File: src/rtl/note_mixer_pwm_if.sv
// Bundle between the note mixer and its surroundings: note waves and volume in, PWM audio and status out.
// Pure wiring, no latency of its own.
// No backpressure: every signal is level/pulse, sampled each clock by its receiver.
interface note_mixer_pwm_if #(
  parameter int N_NOTES = 12,
  parameter int VOL_W   = 7,
  parameter int PWM_W   = 11
) ();
  localparam int CNT_W = $clog2(N_NOTES + 1);

  logic [N_NOTES-1:0] ondas;
  logic [VOL_W-1:0]   volumen;
  logic               pwmOut;
  logic [CNT_W-1:0]   activeNotes;
  logic [PWM_W-1:0]   duty;
  logic               periodStart;

  // Driver side: supplies notes and volume, observes the audio output
  modport master (
    output ondas, volumen,
    input  pwmOut, activeNotes, duty, periodStart
  );

  // Mixer side
  modport slave (
    input  ondas, volumen,
    output pwmOut, activeNotes, duty, periodStart
  );
endinterface

File: src/rtl/note_mixer_pwm.sv
// Mixes the per-note square waves into one slew-limited PWM audio pin (amplitude = notes x volume).
// Latency: note change -> activeNotes/target at 3rd edge; duty follows at the next period boundary.
// No backpressure: free-running PWM, inputs sampled every clock, duty only changes between periods.
module note_mixer_pwm #(
  parameter int N_NOTES   = 12,
  parameter int VOL_W     = 7,
  parameter int PWM_W     = 11,
  parameter int SLEW_STEP = 256
) (
  input  logic clockIn,
  input  logic reset,
  note_mixer_pwm_if.slave bus
);
  localparam int CNT_W  = $clog2(N_NOTES + 1);
  localparam int PROD_W = CNT_W + VOL_W;
  // Comparison width wide enough for both the raw product and the PWM range
  localparam int EXT_W  = ((PROD_W > PWM_W) ? PROD_W : PWM_W) + 1;
  localparam logic [PWM_W-1:0] PWM_MAX = '1;
  localparam logic [PWM_W:0]   STEP    = (PWM_W + 1)'(SLEW_STEP);

  logic [N_NOTES-1:0] ondasMeta;
  logic [N_NOTES-1:0] ondasSync;
  logic [CNT_W-1:0]   noteCount;
  logic [CNT_W-1:0]   activeNotesReg;
  logic [PROD_W-1:0]  prod;
  logic [EXT_W-1:0]   prodExt;
  logic [PWM_W-1:0]   targetNext;
  logic [PWM_W-1:0]   targetReg;
  logic [PWM_W:0]     dutyExt;
  logic [PWM_W:0]     targetExt;
  logic [PWM_W-1:0]   dutyNext;
  logic [PWM_W-1:0]   dutyReg;
  logic [PWM_W-1:0]   pwmCnt;
  logic               pwmOutReg;
  logic               periodStartReg;

  // Count how many synchronised notes are currently high
  always_comb begin
    noteCount = '0;
    for (int i = 0; i < N_NOTES; i++) begin
      noteCount = noteCount + CNT_W'(ondasSync[i]);
    end
  end

  // Amplitude target: notes x volume, clipped to full scale instead of wrapping
  always_comb begin
    prod       = PROD_W'(noteCount) * PROD_W'(bus.volumen);
    prodExt    = EXT_W'(prod);
    targetNext = (prodExt > EXT_W'(PWM_MAX)) ? PWM_MAX : prodExt[PWM_W-1:0];
  end

  // Next duty: move toward the target by at most one step, never overshooting it
  always_comb begin
    dutyExt   = {1'b0, dutyReg};
    targetExt = {1'b0, targetReg};
    dutyNext  = dutyReg;
    if (SLEW_STEP == 0) begin
      dutyNext = targetReg;
    end else if (targetExt > dutyExt) begin
      dutyNext = (targetExt - dutyExt > STEP) ? PWM_W'(dutyExt + STEP) : targetReg;
    end else if (targetExt < dutyExt) begin
      dutyNext = (dutyExt - targetExt > STEP) ? PWM_W'(dutyExt - STEP) : targetReg;
    end
  end

  // Synchroniser, mixer registers, PWM counter and output comparator
  always_ff @(posedge clockIn) begin
    if (reset) begin
      ondasMeta      <= '0;
      ondasSync      <= '0;
      activeNotesReg <= '0;
      targetReg      <= '0;
      dutyReg        <= '0;
      pwmCnt         <= '0;
      pwmOutReg      <= 1'b0;
      periodStartReg <= 1'b0;
    end else begin
      ondasMeta      <= bus.ondas;
      ondasSync      <= ondasMeta;
      activeNotesReg <= noteCount;
      targetReg      <= targetNext;
      pwmCnt         <= pwmCnt + PWM_W'(1);
      periodStartReg <= (pwmCnt == '0);
      pwmOutReg      <= (pwmCnt < dutyReg);
      // Duty is only replaced on the last cycle so each period is whole
      if (pwmCnt == PWM_MAX) begin
        dutyReg <= dutyNext;
      end
    end
  end

  assign bus.activeNotes = activeNotesReg;
  assign bus.duty        = dutyReg;
  assign bus.pwmOut      = pwmOutReg;
  assign bus.periodStart = periodStartReg;
endmodule

File: src/flat_wrapper.sv
// flat-port wrapper written by rule: the top's interface ports become plain ports
module note_mixer_pwm_flat 
#(
  parameter int N_NOTES   = 12,
  parameter int VOL_W     = 7,
  parameter int PWM_W     = 11,
  parameter int SLEW_STEP = 256
)
  (clockIn, reset, bus_ondas, bus_volumen, bus_pwmOut, bus_activeNotes, bus_duty, bus_periodStart);
  note_mixer_pwm_if #(.N_NOTES(N_NOTES), .VOL_W(VOL_W), .PWM_W(PWM_W)) bus_i ();
  input  logic clockIn;
  input  logic reset;
  input wire logic [$bits(bus_i.ondas)-1:0] bus_ondas;
  input wire logic [$bits(bus_i.volumen)-1:0] bus_volumen;
  output wire logic [$bits(bus_i.pwmOut)-1:0] bus_pwmOut;
  output wire logic [$bits(bus_i.activeNotes)-1:0] bus_activeNotes;
  output wire logic [$bits(bus_i.duty)-1:0] bus_duty;
  output wire logic [$bits(bus_i.periodStart)-1:0] bus_periodStart;
  assign bus_i.ondas = bus_ondas;
  assign bus_i.volumen = bus_volumen;
  assign bus_pwmOut = bus_i.pwmOut;
  assign bus_activeNotes = bus_i.activeNotes;
  assign bus_duty = bus_i.duty;
  assign bus_periodStart = bus_i.periodStart;
  note_mixer_pwm #(.N_NOTES(N_NOTES), .VOL_W(VOL_W), .PWM_W(PWM_W), .SLEW_STEP(SLEW_STEP)) u_core (.clockIn(clockIn), .reset(reset), .bus(bus_i));
endmodule
File: config.mk
export PLATFORM = asap7
export DESIGN_NAME = note_mixer_pwm_flat
export DESIGN_NICKNAME = d
export VERILOG_FILES = /design/src/rtl/note_mixer_pwm_if.sv /design/src/rtl/note_mixer_pwm.sv /design/src/flat_wrapper.sv
export SDC_FILE = /design/constraint.sdc
export NUM_CORES = 1
export LEC_CHECK = 0
export BUFFER_PORTS_ARGS = -buffer_cell BUFx2_ASAP7_75t_R
export CAP_MARGIN = 25
export CELL_PAD_IN_SITES_DETAIL_PLACEMENT = 2
export CELL_PAD_IN_SITES_GLOBAL_PLACEMENT = 2
export CORE_UTILIZATION = 41
export CORNER = BC
export DETAILED_ROUTE_END_ITERATION = 12
export GPL_TIMING_DRIVEN = 0
export PLACE_DENSITY = 0.91
export SYNTH_ARGS = -nofsm -noshare
export SYNTH_HDL_FRONTEND = slang
export SYNTH_SLANG_ARGS = --single-unit
File: constraint.sdc
# times in ps, capacitances in fF
create_clock -name clockIn -period 670 [get_ports clockIn]
set_input_delay 33.5 -clock clockIn [delete_from_list [all_inputs] [get_ports clockIn]]
set_output_delay 33.5 -clock clockIn [all_outputs]
set_load 2 [all_outputs]
# [Word level (Yosys, flattened, before mapping)]
# Cells that the tools add are included.
[word_totals] register_bits=63 in_bits=21 output_inout_bits=17 elab_cells=38
[classes] addsub=16 mul=1 magnitude_cmp=5 n_eq_ne=1 n_mux=4 reduce_logical=3
[ops] op="$mux 11" n=4
[ops] op="$add 4x1->4" n=10
[ops] op="$gt 12x9->1 const B" n=2
[ops] op="$sub 11x11->12" n=2
[ops] op="$lt 11x11->1" n=2
[ops] op="$add 11x1->11 const B" n=1
[ops] op="$add 11x9->11 const B" n=1
[ops] op="$eq 11x11->1 const B" n=1
[ops] op="$gt 11x11->1" n=1
[ops] op="$logic_not 11->1" n=1
[ops] op="$mul 4x7->11" n=1
[ops] op="$sub 11x9->11 const B" n=1
[ops] op="$add 1x1->2" n=1
[ops] op="$reduce_and 2->1" n=1
[ops] op="$reduce_bool 2->1" n=1

# [Logic depth before layout (Yosys ltp)]
# Gate-level depths: netlist (run 1).
[logic_depth] word_depth=12 depth_mapped=23 mapped_depth_nobuf=23

# [Worst setup path before layout (run 1)]
# Ideal clock, no wire load.
[synth_timing] path_type="reg-to-reg" startpoint="reg u_core.ondasSync[0]" endpoint="reg u_core.targetReg[10]" t_arrival_ps=613.9 required_ps=654.8 slack_ps=40.9 path_stages_with_launch=24 n_path_buf=0 synth_period_minus_slack_ps=629.1 path_cell_list="DFFHQNx1 -> XNOR2x2 -> FAx1 -> INVx1 -> FAx1 -> INVx1 -> FAx1 -> FAx1 -> FAx1 -> XOR2x2 -> XOR2x2 -> AND2x2 -> XNOR2x2 -> XNOR2x2 -> FAx1 -> INVx1 -> FAx1 -> MAJx2 -> MAJx2 -> MAJx2 -> MAJx2 -> INVx1 -> MAJx2 -> OA211x2"
[synth_via] elab_chain_cells=12
[synth_lines] element="start: declaration" line_no="note_mixer_pwm.sv:22" text="logic [N_NOTES-1:0] ondasSync;"
[synth_lines] element="start signal: assignment" line_no="note_mixer_pwm.sv:79" text="ondasSync <= ondasMeta;"
[synth_lines] element="$add 1x1->2" line_no="note_mixer_pwm.sv:41" text="noteCount = noteCount + CNT_W'(ondasSync[i]);"
[synth_lines] element="$add 4x1->4 (10 in a row)" line_no="note_mixer_pwm.sv:41"
[synth_lines] element="$mul 4x7->11" line_no="note_mixer_pwm.sv:47" text="prod = PROD_W'(noteCount) * PROD_W'(bus.volumen);"
[synth_lines] element="end signal: assignment" line_no="note_mixer_pwm.sv:81" text="targetReg <= targetNext;"
[synth_lines] element="end: declaration" line_no="note_mixer_pwm.sv:28" text="logic [PWM_W-1:0] targetReg;"
# No other way between the ends.
# A chain may end at the register's enable or synchronous reset.

# [Worst setup path after layout (run 1)]
[layout_timing] startpoint="reg u_core.ondasSync[1]" endpoint="reg u_core.targetReg[9]"
# Same word-level chain as after synthesis.

==> results of run 1 <==
-- cell usage after synthesis (all sizes together) (3+ instances only) --
cell    instances
AND2           66
DFFHQN         63
INV            53
XNOR2          32
AND3           22
NAND2          22
NOR2           22
BUF            19
MAJ            18
AND4           14
FA             14
XOR2           14
AOI211         12
OA211          11
OR3            11
AO221          10
OA21           10
AO22            8
OAI21           8
OR4             8
OR2             7
AO32            6
AO21            5
AO211           3
AOI221          3
AOI22           3
-- cell type report --
type | count | area share [%]
Buffer | 18 | 2.56
Clock buffer | 12 | 1.99
Multi-Input combinational cell | 342 | 55.9
Inverter | 53 | 3.40
Sequential cell | 63 | 25.0
Timing Repair Buffer | 68 | 7.13
Clock inverter | 4 | 0.437
Tap cell | 90 | 3.58
-- worst max-delay path: cells and delay by family, from the launching register on --
kind	cells	cell delay, ps
buf+inv	3	60
flops	1	46
compound gates	3	62
xor+xnor	6	169
fa+ha+maj	6	256
simple gates	5	82
-- sequential cells by signal, summed over array words and instances, names as in the netlist --
name	flops
u_core.bus.duty	11
u_core.bus.pwmOut	1
u_core.targetReg	11
u_core.pwmCnt	11
u_core.bus.periodStart	1
u_core.ondasSync	12
u_core.bus.activeNotes	4
u_core.ondasMeta	12
-- metal layers --
layer  up-vias  GRT usage (%)
M3         182           22.5
M1        1761              -
M5           0           1.75
M6           0              0
M4          36           1.90
M7           -              0
M2        2706           17.7
-- power by group through the flow --
stage                     clock (uW)  sequential (uW)  combinational [uW]
after detailed placement           0              179                 327
after floorplan                    0              176                 292
after global routing             120              175                 367
final                            115              174                 356
after CTS                        113              174                 333
after global placement             0              179                 319
-- repair_timing --
action	4_1_cts	5_1_grt
endpoints found under the hold margin	12	0
setup buffers	4	15
resized for setup	0	2
pin swaps	3	16
setup endpoints to repair	2	3
hold buffers	12	0
-- metrics by stage --
step	utilization [%]	setup TNS (ps)	hold WS, ps
6_report	48.6	-51.9	7.98
5_1_grt	48.6	-109	5.55
4_1_cts	47.7	0	8.14
3_5_place_dp	45.8	-12.3	33.5
3_3_place_gp	45.8	0	32.8
2_1_floorplan	-	0	32.8
-- kinds of logic (layout without fill, tap and decap cells) --
group	count (synthesis)	after routing
buf+inv	72	155
fa+ha+maj	32	32
compound gates	87	87
flops	63	63
simple gates	177	177
xor+xnor	46	46
-- worst max-delay path by stage --
stage / startpoint / to / slack [ps] / cells after the start
after detailed placement: u_core.ondasSync[0] / u_core.targetReg[10] / -11 / 23
after global placement: u_core.ondasSync[0] / u_core.targetReg[10] / 8 / 23
after CTS: u_core.ondasSync[0] / u_core.targetReg[10] / 6 / 23
after global routing: u_core.ondasSync[1] / u_core.targetReg[9] / -38 / 23
final: u_core.ondasSync[1] / u_core.targetReg[9] / -20 / 23
after floorplan: u_core.ondasSync[0] / u_core.targetReg[10] / 41 / 23
-- cells in the final DEF, fill, tap and decap left out, types with 3 or more instances in the layout --
| cell | Yosys | routed |
|---|---|---|
| XNOR2x2 | 29 | 29 |
| OR4x1 | 7 | 7 |
| INVx1 | 44 | 43 |
| AO21x1 | 5 | 5 |
| AO211x2 | 3 | 3 |
| BUFx3 | 1 | 20 |
| BUFx2 | 10 | 59 |
| AOI221x1 | 3 | 3 |
| OR2x2 | 7 | 7 |
| OA21x2 | 10 | 10 |
| OR3x1 | 9 | 9 |
| NAND2x1 | 21 | 21 |
| AND3x1 | 22 | 22 |
| MAJx2 | 18 | 18 |
| AO221x1 | 10 | 10 |
| BUFx6f | 7 | 7 |
| BUFx4 | 0 | 9 |
| XNOR2x1 | 3 | 3 |
| AO32x1 | 6 | 6 |
| FAx1 | 14 | 14 |
| DFFHQNx1 | 63 | 63 |
| AOI22x1 | 3 | 3 |
| OA211x2 | 11 | 11 |
| AND2x2 | 66 | 65 |
| NOR2x1 | 22 | 22 |
| AND4x1 | 14 | 14 |
| OAI21x1 | 8 | 8 |
| AO22x1 | 7 | 7 |
| AOI211x1 | 12 | 12 |
| INVx2 | 7 | 8 |
| XOR2x2 | 14 | 14 |
| INVx3 | 2 | 5 |
==> impl_metrics.tcl, run 1 <==
set metrics [dict create \
    status "finished, violations left" \
    violations "negative setup slack" \
    grt_max_degree 12 \
    synth_xor_area_share_pct 11.6 \
    critical_path_class "reg -> reg" \
    grt-ovfl-total 0 \
    vias 4685 \
    synth_compound_area_share_pct 18.9 \
    swShare_pct 39.8 \
    cp_slowest_stage_delay_ps 58 \
    die-height_um 14.5 \
    hold_violations 0 \
    io_buffers 37 \
    wl_m3_mm 1.00 \
    power.switching_uw 257 \
    p_int_uw 388 \
    place.gp.congestion 0.561 \
    synthArstFlopShare_pct 0 \
    synth_cell_types 45 \
    p_leak_uw 0.0518 \
    nets 590 \
    clock-root-buffer "BUFx4" \
    grt_pass1_wl_mm 2.43 \
    fin_crit_sh_pct 103 \
    clockBufferDepth 2 \
    p_seq_share_pct 27.0 \
    synth_comb_area_leader "simple AND/OR/NAND/NOR gates" \
    syn_area_sq_um 63.7 \
    core_sq_um 151 \
    cts_tree "done" \
    arrival_ps 728 \
    htreeDepth 3 \
    row_count 45 \
    rr_startpoint "u_core.ondasSync[1]" \
    fp.dieArea_sq_um 209 \
    first_pass_iters 4 \
    preCtsSetupSlack_ps -10.8 \
    hold_path.class "in -> reg" \
    first_global_vias 4617 \
    ff2ff_path_depth 23 \
    synth_area_leaders "DFFHQNx1, AND2x2, XNOR2x2" \
    required_ps 708 \
    m4_length_um 76 \
    path_cells "XNOR2x2, FAx1, INVx1, FAx1, INVx1, FAx1, FAx1, FAx1, XOR2x2, XOR2x2, AND2x4, XNOR2x2, XNOR2x2, FAx1, BUFx3, OR4x1, OA21x2, AO32x1, NAND2x1, OA211x2, OR3x1, XOR2x2, AND2x2" \
    synth_top_cell_by_area "DFFHQNx1" \
    drt_iter0_markers 132 \
    seqCellArea_sq_um 18.4 \
    synthAdderAreaFrac_pct 8.19 \
    multiInputGateArea_sq_um 41.0 \
    diodes 0 \
    initial_core_util_pct 42.2 \
    clk_pin_slew_ps 20 \
    fin_ws_ps -20.2 \
    regToRegSetupSlack_ps -20 \
    postLayoutCellArea_sq_um 73.4 \
    wl_m2_um 600 \
    post_layout_nonfiller_instances 650 \
    routed_wl_mm 1.72 \
    worst_setup_path_end_kind "flip-flop" \
    crit_path_frequent_cell "FAx1" \
    p_total_uw 645 \
    synthToLayoutAreaGrowth_pct 15.1 \
    maxUsedRoutingLayer "M5" \
    start_kind "flip-flop" \
    io_pins 38 \
    synth_top_area_share_pct 28.8 \
    placedCellCount 604 \
    nFillCells 947 \
    via_per_inst 7.21 \
    yosysWarnings 1 \
    synthFlopType "DFFHQNx1" \
    min_to "u_core.ondasMeta[6]" \
    drc 0 \
    hold_depth 3 \
    power_frac_comb_pct 55.1 \
    fin_crit_ps 690 \
    avgSynthCellArea_sq_um 0.134 \
    hp-start "bus_ondas[6]" \
    dpl.hpwl_mm 1.09 \
    antenna_left 0 \
    relSlewSlack_pct 66.6 \
    ir_drop_mv 2.11 \
    grtUsageTotal_pct 9.22 \
    clock_sinks 63 \
    cts_made_buffers 9 \
    synthSimpleGateAreaFrac_pct 25.5 \
    pwr_density_cell_nw_per_um2 8800 \
    clock_latency_ps 48 \
    maxSlewViolCount 0 \
    max_freq_ghz 1.45 \
    fin_skew_ps 4.43 \
    drive_above_1_share_pct 50.0 \
    dieWidth_um 14.5 \
    ys_ff_latch 63 \
    reg2reg_to "u_core.targetReg[9]" \
    placed_area_sq_um 69.1 \
    finalSetupViolCount 3 \
    tightest_slew_ps 107 \
    crit_fanout 5 \
    clockPowerShare_pct 17.9 \
    synthCells 477 \
    wl_per_cell_um 2.64 \
    synthesis.nets 512 \
    ys_seq_area_share_pct 28.8 \
    critPathSlowestCell "FAx1" \
    cap_violations 0 \
]
Power figures use the tool's default switching activity.
==> inputs of run 2 (changes only) <==
Clock period 670 ps to 700 ps, I/O delays scaled along.
==> run 2 against run 1 <==
- the flow now finishes without violations
- clock power decreased by 5%
- clock-buffer cell count unchanged
- worst setup slack improved by 27 ps
- global-route usage decreased by 0.38 points
- sequential share of layout area increased by 0.43 points
- first-iteration DRC count increased by 5.3%
- critical endpoint unchanged
- largest cell class unchanged
- highest routed layer unchanged
==> impl_metrics.tcl, run 2 (same netlist as run 1, synthesis figures left out) <==
set metrics [dict create \
    status "finished clean" \
    maxSlewViolCount 0 \
    clk_pin_slew_ps 19 \
    initial_core_util_pct 42.2 \
    arrival_ps 732 \
    io_pins 38 \
    fin_crit_sh_pct 99.1 \
    clockBufferDepth 2 \
    first_pass_iters 3 \
    drc 0 \
    rr_startpoint "u_core.ondasSync[0]" \
    diodes 0 \
    critical_path_class "reg -> reg" \
    fin_ws_ps 6.50 \
    reg_top3 "u_core.ondasMeta: 12 flops, u_core.ondasSync: 12 flops" \
    fin_skew_ps 4.68 \
    via_per_inst 7.11 \
    grt-ovfl-total 0 \
    clock-root-buffer "BUFx4" \
    drive_above_1_share_pct 48.6 \
    clock_sinks 63 \
    relSlewSlack_pct 58.7 \
    reg2reg_to "u_core.targetReg[9]" \
    p_leak_uw 0.0503 \
    dpl.hpwl_mm 1.09 \
    routed_wl_mm 1.55 \
    core_sq_um 151 \
    wl_per_cell_um 2.43 \
    crit_fanout 10 \
    worst_setup_path_end_kind "flip-flop" \
    ff2ff_path_depth 24 \
    hold_violations 0 \
    synthToLayoutAreaGrowth_pct 13.2 \
    max_freq_ghz 1.44 \
    grtUsageTotal_pct 8.84 \
    htreeDepth 3 \
    clock_latency_ps 48 \
    antenna_left 0 \
    hp-start "bus_ondas[4]" \
    preCtsSetupSlack_ps 19.2 \
    hold_path.class "in -> reg" \
    io_buffers 37 \
    start_kind "flip-flop" \
    required_ps 738 \
    cap_violations 0 \
    pwr_density_cell_nw_per_um2 8330 \
    min_to "u_core.ondasMeta[4]" \
    hold_depth 3 \
    place.gp.congestion 0.561 \
    vias 4527 \
    dieWidth_um 14.5 \
    nets 577 \
    drt_iter0_markers 139 \
    fin_crit_ps 693 \
    regToRegSetupSlack_ps 7 \
    grt_pass1_wl_mm 2.36 \
    cts_resized 0 \
    grt_max_degree 12 \
    row_count 45 \
    finalSetupViolCount 0 \
    ir_drop_mv 2.01 \
    holdWs_ps 9.10 \
    p_total_uw 601 \
    mostFrequentLayoutCells "AND2x2, DFFHQNx1, BUFx2" \
    cts_tree "done" \
    tightest_slew_ps 132 \
    cts_made_buffers 9 \
    die-height_um 14.5 \
    fp.dieArea_sq_um 209 \
    first_global_vias 4577 \
    layout_commonest_cell "AND2x2" \
]
[run 2: per-stage QoR]
stage | util [%] | area (sq um) | cells | setup TNS (ps)
finish | 47.8 | 72.1 | 637 | 0
CTS | 47.5 | 71.7 | 632 | 0
global route | 47.8 | 72.1 | 637 | -17.7
detailed placement | 45.8 | 69.1 | 604 | 0
floorplan | - | 63.7 | 477 | 0
global placement | 45.8 | 69.1 | 604 | 0
[run 2: where the power goes]
group          total, uW  switching (uW)  internal, uW
Sequential           167            14.4           152
Combinational        326             170           156
Clock                109            53.7          54.9
[run 2: what timing repair did]
action,in CTS,in global routing
endpoints found under the hold margin,12,0
endpoints found under the setup margin,0,2
hold buffers,12,0
setup buffers,0,5
[run 2: worst max path at each step]
stage                         from                   end  slack, ps
5_1_grt        u_core.ondasSync[0]   u_core.targetReg[9]        -11
4_1_cts        u_core.ondasSync[0]  u_core.targetReg[10]         18
2_1_floorplan  u_core.ondasSync[0]  u_core.targetReg[10]         71
6_report       u_core.ondasSync[0]   u_core.targetReg[9]          7
3_3_place_gp   u_core.ondasSync[0]  u_core.targetReg[10]         38
3_5_place_dp   u_core.ondasSync[0]  u_core.targetReg[10]         19
[run 2: final cells by class]
cell class | instances | area [sq um]
clock inverters | 4 | 0.321
multi-input cells | 342 | 40.9
plain buffers | 19 | 1.95
fillers | 944 | 78.8
flip-flops and latches | 63 | 18.4
repair buffers | 54 | 4.01
well taps | 90 | 2.62
clock buffers | 12 | 1.46
inverters | 53 | 2.48
[run 2: per-layer routing]
| metal | vias to the layer above | global-route usage [%] | routed length (um) |
|---|---|---|---|
| M5 | 0 | 1.57 | 24 |
| M7 | - | 0 | 0 |
| M4 | 31 | 1.85 | 65 |
| M3 | 177 | 21.2 | 891 |
| M1 | 1735 | - | - |
| M2 | 2584 | 17.5 | 563 |
| M6 | 0 | 0 | 0 |
[run 2: worst max-delay path, stage by stage (launching register included)]
cell	delay, ps
DFFHQNx1	46
XNOR2x2	30
FAx1	32
INVx1	13
FAx1	40
INVx1	16
FAx1	53
FAx1	37
FAx1	22
XOR2x2	33
XOR2x2	37
AND2x2	24
XNOR2x2	22
XNOR2x2	27
FAx1	58
BUFx3	23
BUFx3	13
OR4x1	23
OA21x2	15
AO32x1	25
NAND2x1	15
OA211x2	22
OR3x1	12
XOR2x2	23
AND2x2	14
==> inputs of run 3 (changes only) <==
Settings changed: CORE_ASPECT_RATIO from default to 0.6.
==> run 3 against run 2 <==
- clock-buffer cell count grew 1
- cell area down 0.85%
- total power grew 2.5%
- worst setup slack better by 21 ps
- sequential power about the same
- largest cell class unchanged
- clock skew fell by 1.0 ps
- register-to-register slack better by 21 ps
- final cell count is 3.9% lower
- non-clock buffer count shrank 3
- first-iteration DRC count is 37% lower
==> impl_metrics.tcl, run 3 (same netlist as run 1, synthesis figures left out) <==
set metrics [dict create \
    initial_core_util_pct 42.0 \
    io_buffers 37 \
    fin_crit_ps 673 \
    critical_path_class "reg -> reg" \
    clock_sinks 63 \
    antenna_left 0 \
    crit_path_frequent_cell "FAx1" \
    row_count 35 \
    grt_max_degree 11 \
    m4_length_um 130 \
    nFillCells 938 \
    required_ps 739 \
    place.gp.congestion 0.549 \
    mostFrequentLayoutCells "AND2x2, DFFHQNx1, BUFx2" \
    tightest_slew_ps 110 \
    htreeDepth 3 \
    layout_commonest_cell "AND2x2" \
    wl_per_cell_um 2.64 \
    holdWs_ps 11.5 \
    vias 4657 \
    first_pass_iters 4 \
    worst_setup_path_end_kind "flip-flop" \
    grt-ovfl-total 0 \
    start_kind "flip-flop" \
    first_global_vias 4648 \
    hold_path.class "in -> reg" \
    drt_iter0_markers 87 \
    preCtsSetupSlack_ps 21.9 \
    clock-root-buffer "BUFx4" \
    cts_tree "done" \
    max_freq_ghz 1.49 \
    synthToLayoutAreaGrowth_pct 12.2 \
    placed_area_sq_um 68.5 \
    clk_pin_slew_ps 15 \
    routed_wl_mm 1.62 \
    fp.dieArea_sq_um 211 \
    via_per_inst 7.61 \
    wl_m3_um 776 \
    reg2reg_to "u_core.targetReg[10]" \
    reg_top3 "u_core.ondasMeta: 12 flops, u_core.ondasSync: 12 flops" \
    crit_fanout 10 \
    die-height_um 11.7 \
    critPathSlowestCell "FAx1" \
    cp_slowest_stage_delay_ps 49 \
    maxSlewViolCount 0 \
    fin_ws_ps 27.2 \
    relSlewSlack_pct 65.7 \
    final_core_util_pct 47.2 \
    grtUsageTotal_pct 9.39 \
    cp-startpoint "u_core.ondasSync[0]" \
    ff2ff_path_depth 24 \
    drive_above_1_share_pct 48.2 \
    clock_latency_ps 47 \
    finalSetupViolCount 0 \
    dieWidth_um 18.1 \
    endpoint "u_core.targetReg[10]" \
    fin_crit_sh_pct 96.1 \
    cap_violations 0 \
    clockBufferDepth 2 \
    grt_pass1_wl_mm 2.48 \
    diodes 0 \
    ir_drop_mv 2.60 \
    postLayoutCellArea_sq_um 71.5 \
    arrival_ps 712 \
    cts_made_buffers 9 \
    rr_startpoint "u_core.ondasSync[0]" \
    wl_m2_um 672 \
    dpl.hpwl_mm 1.18 \
    p_leak_uw 0.0503 \
    placedCellCount 584 \
    fin_skew_ps 3.68 \
    drc 0 \
    post_layout_nonfiller_instances 612 \
    hold_violations 0 \
    path_cells "XNOR2x2, FAx1, INVx1, FAx1, INVx1, FAx1, FAx1, FAx1, XOR2x2, XOR2x2, AND2x2, XNOR2x2, XNOR2x2, FAx1, BUFx3, INVx1, FAx1, MAJx2, MAJx2, MAJx2, MAJx2, INVx1, MAJx2, OA211x2" \
    core_sq_um 152 \
    pwr_density_cell_nw_per_um2 8610 \
    io_pins 38 \
    nets 574 \
    status "finished clean" \
    regToRegSetupSlack_ps 27 \
]
## run 3: per-stage QoR
stage,setup TNS [ps],power [uW]
floorplan,0,448
global placement,0,478
detailed placement,0,485
CTS,0,608
global route,-0.176,632
finish,0,616
## run 3: worst min path at each step
stage,start,end,slack (ps),cells after the start
final,bus_ondas[8],u_core.ondasMeta[8],11,3
after global routing,bus_ondas[8],u_core.ondasMeta[8],9,3
after CTS,bus_ondas[10],u_core.ondasMeta[10],0.1,2
after detailed placement,u_core.ondasMeta[4],u_core.ondasSync[4],33,1
after global placement,u_core.ondasMeta[1],u_core.ondasSync[1],33,1
after floorplan,u_core.ondasMeta[10],u_core.ondasSync[10],33,1
## run 3: report_power, final
| group | switching (uW) | leakage (uW) | internal [uW] |
|---|---|---|---|
| clock network | 50.4 | 0.00173 | 72.8 |
| registers | 14.2 | 0.0102 | 152 |
| logic | 173 | 0.0383 | 153 |
## run 3: final cells by class
| cell class | count | area (sq um) | area share, % |
|---|---|---|---|
| clock buffers | 13 | 1.94 | 2.71 |
| repair buffers | 51 | 3.75 | 5.24 |
| clock inverters | 1 | 0.0729 | 0.102 |
| multi-input cells | 342 | 40.9 | 57.2 |
| inverters | 53 | 2.48 | 3.47 |
| flip-flops and latches | 63 | 18.4 | 25.7 |
| plain buffers | 19 | 1.95 | 2.73 |
| well taps | 70 | 2.04 | 2.85 |
## run 3: routing by layer
layer | share of wire (%) | vias up | track usage [%]
M3 | 48 | 260 | 18.5
M2 | 42 | 2623 | 22.5
M7 | 0 | - | 0
M6 | 0 | 0 | 0
M1 | - | 1724 | -
M5 | 2.3 | 0 | 2.26
M4 | 8.0 | 50 | 2.39
## run 3: critical path: cells and delay by family (launching register included)
family          cells  cell delay [ps]
buf+inv             5               67
simple gates        1               25
flops               1               45
xor+xnor            5              149
fa+ha+maj          12              354
compound gates      1               19
## run 3: timing repair
action	in CTS	in global routing
hold endpoints to repair	11	1
hold buffers	11	1
setup buffers	0	2
endpoints found under the setup margin	0	2
resized for setup	0	0
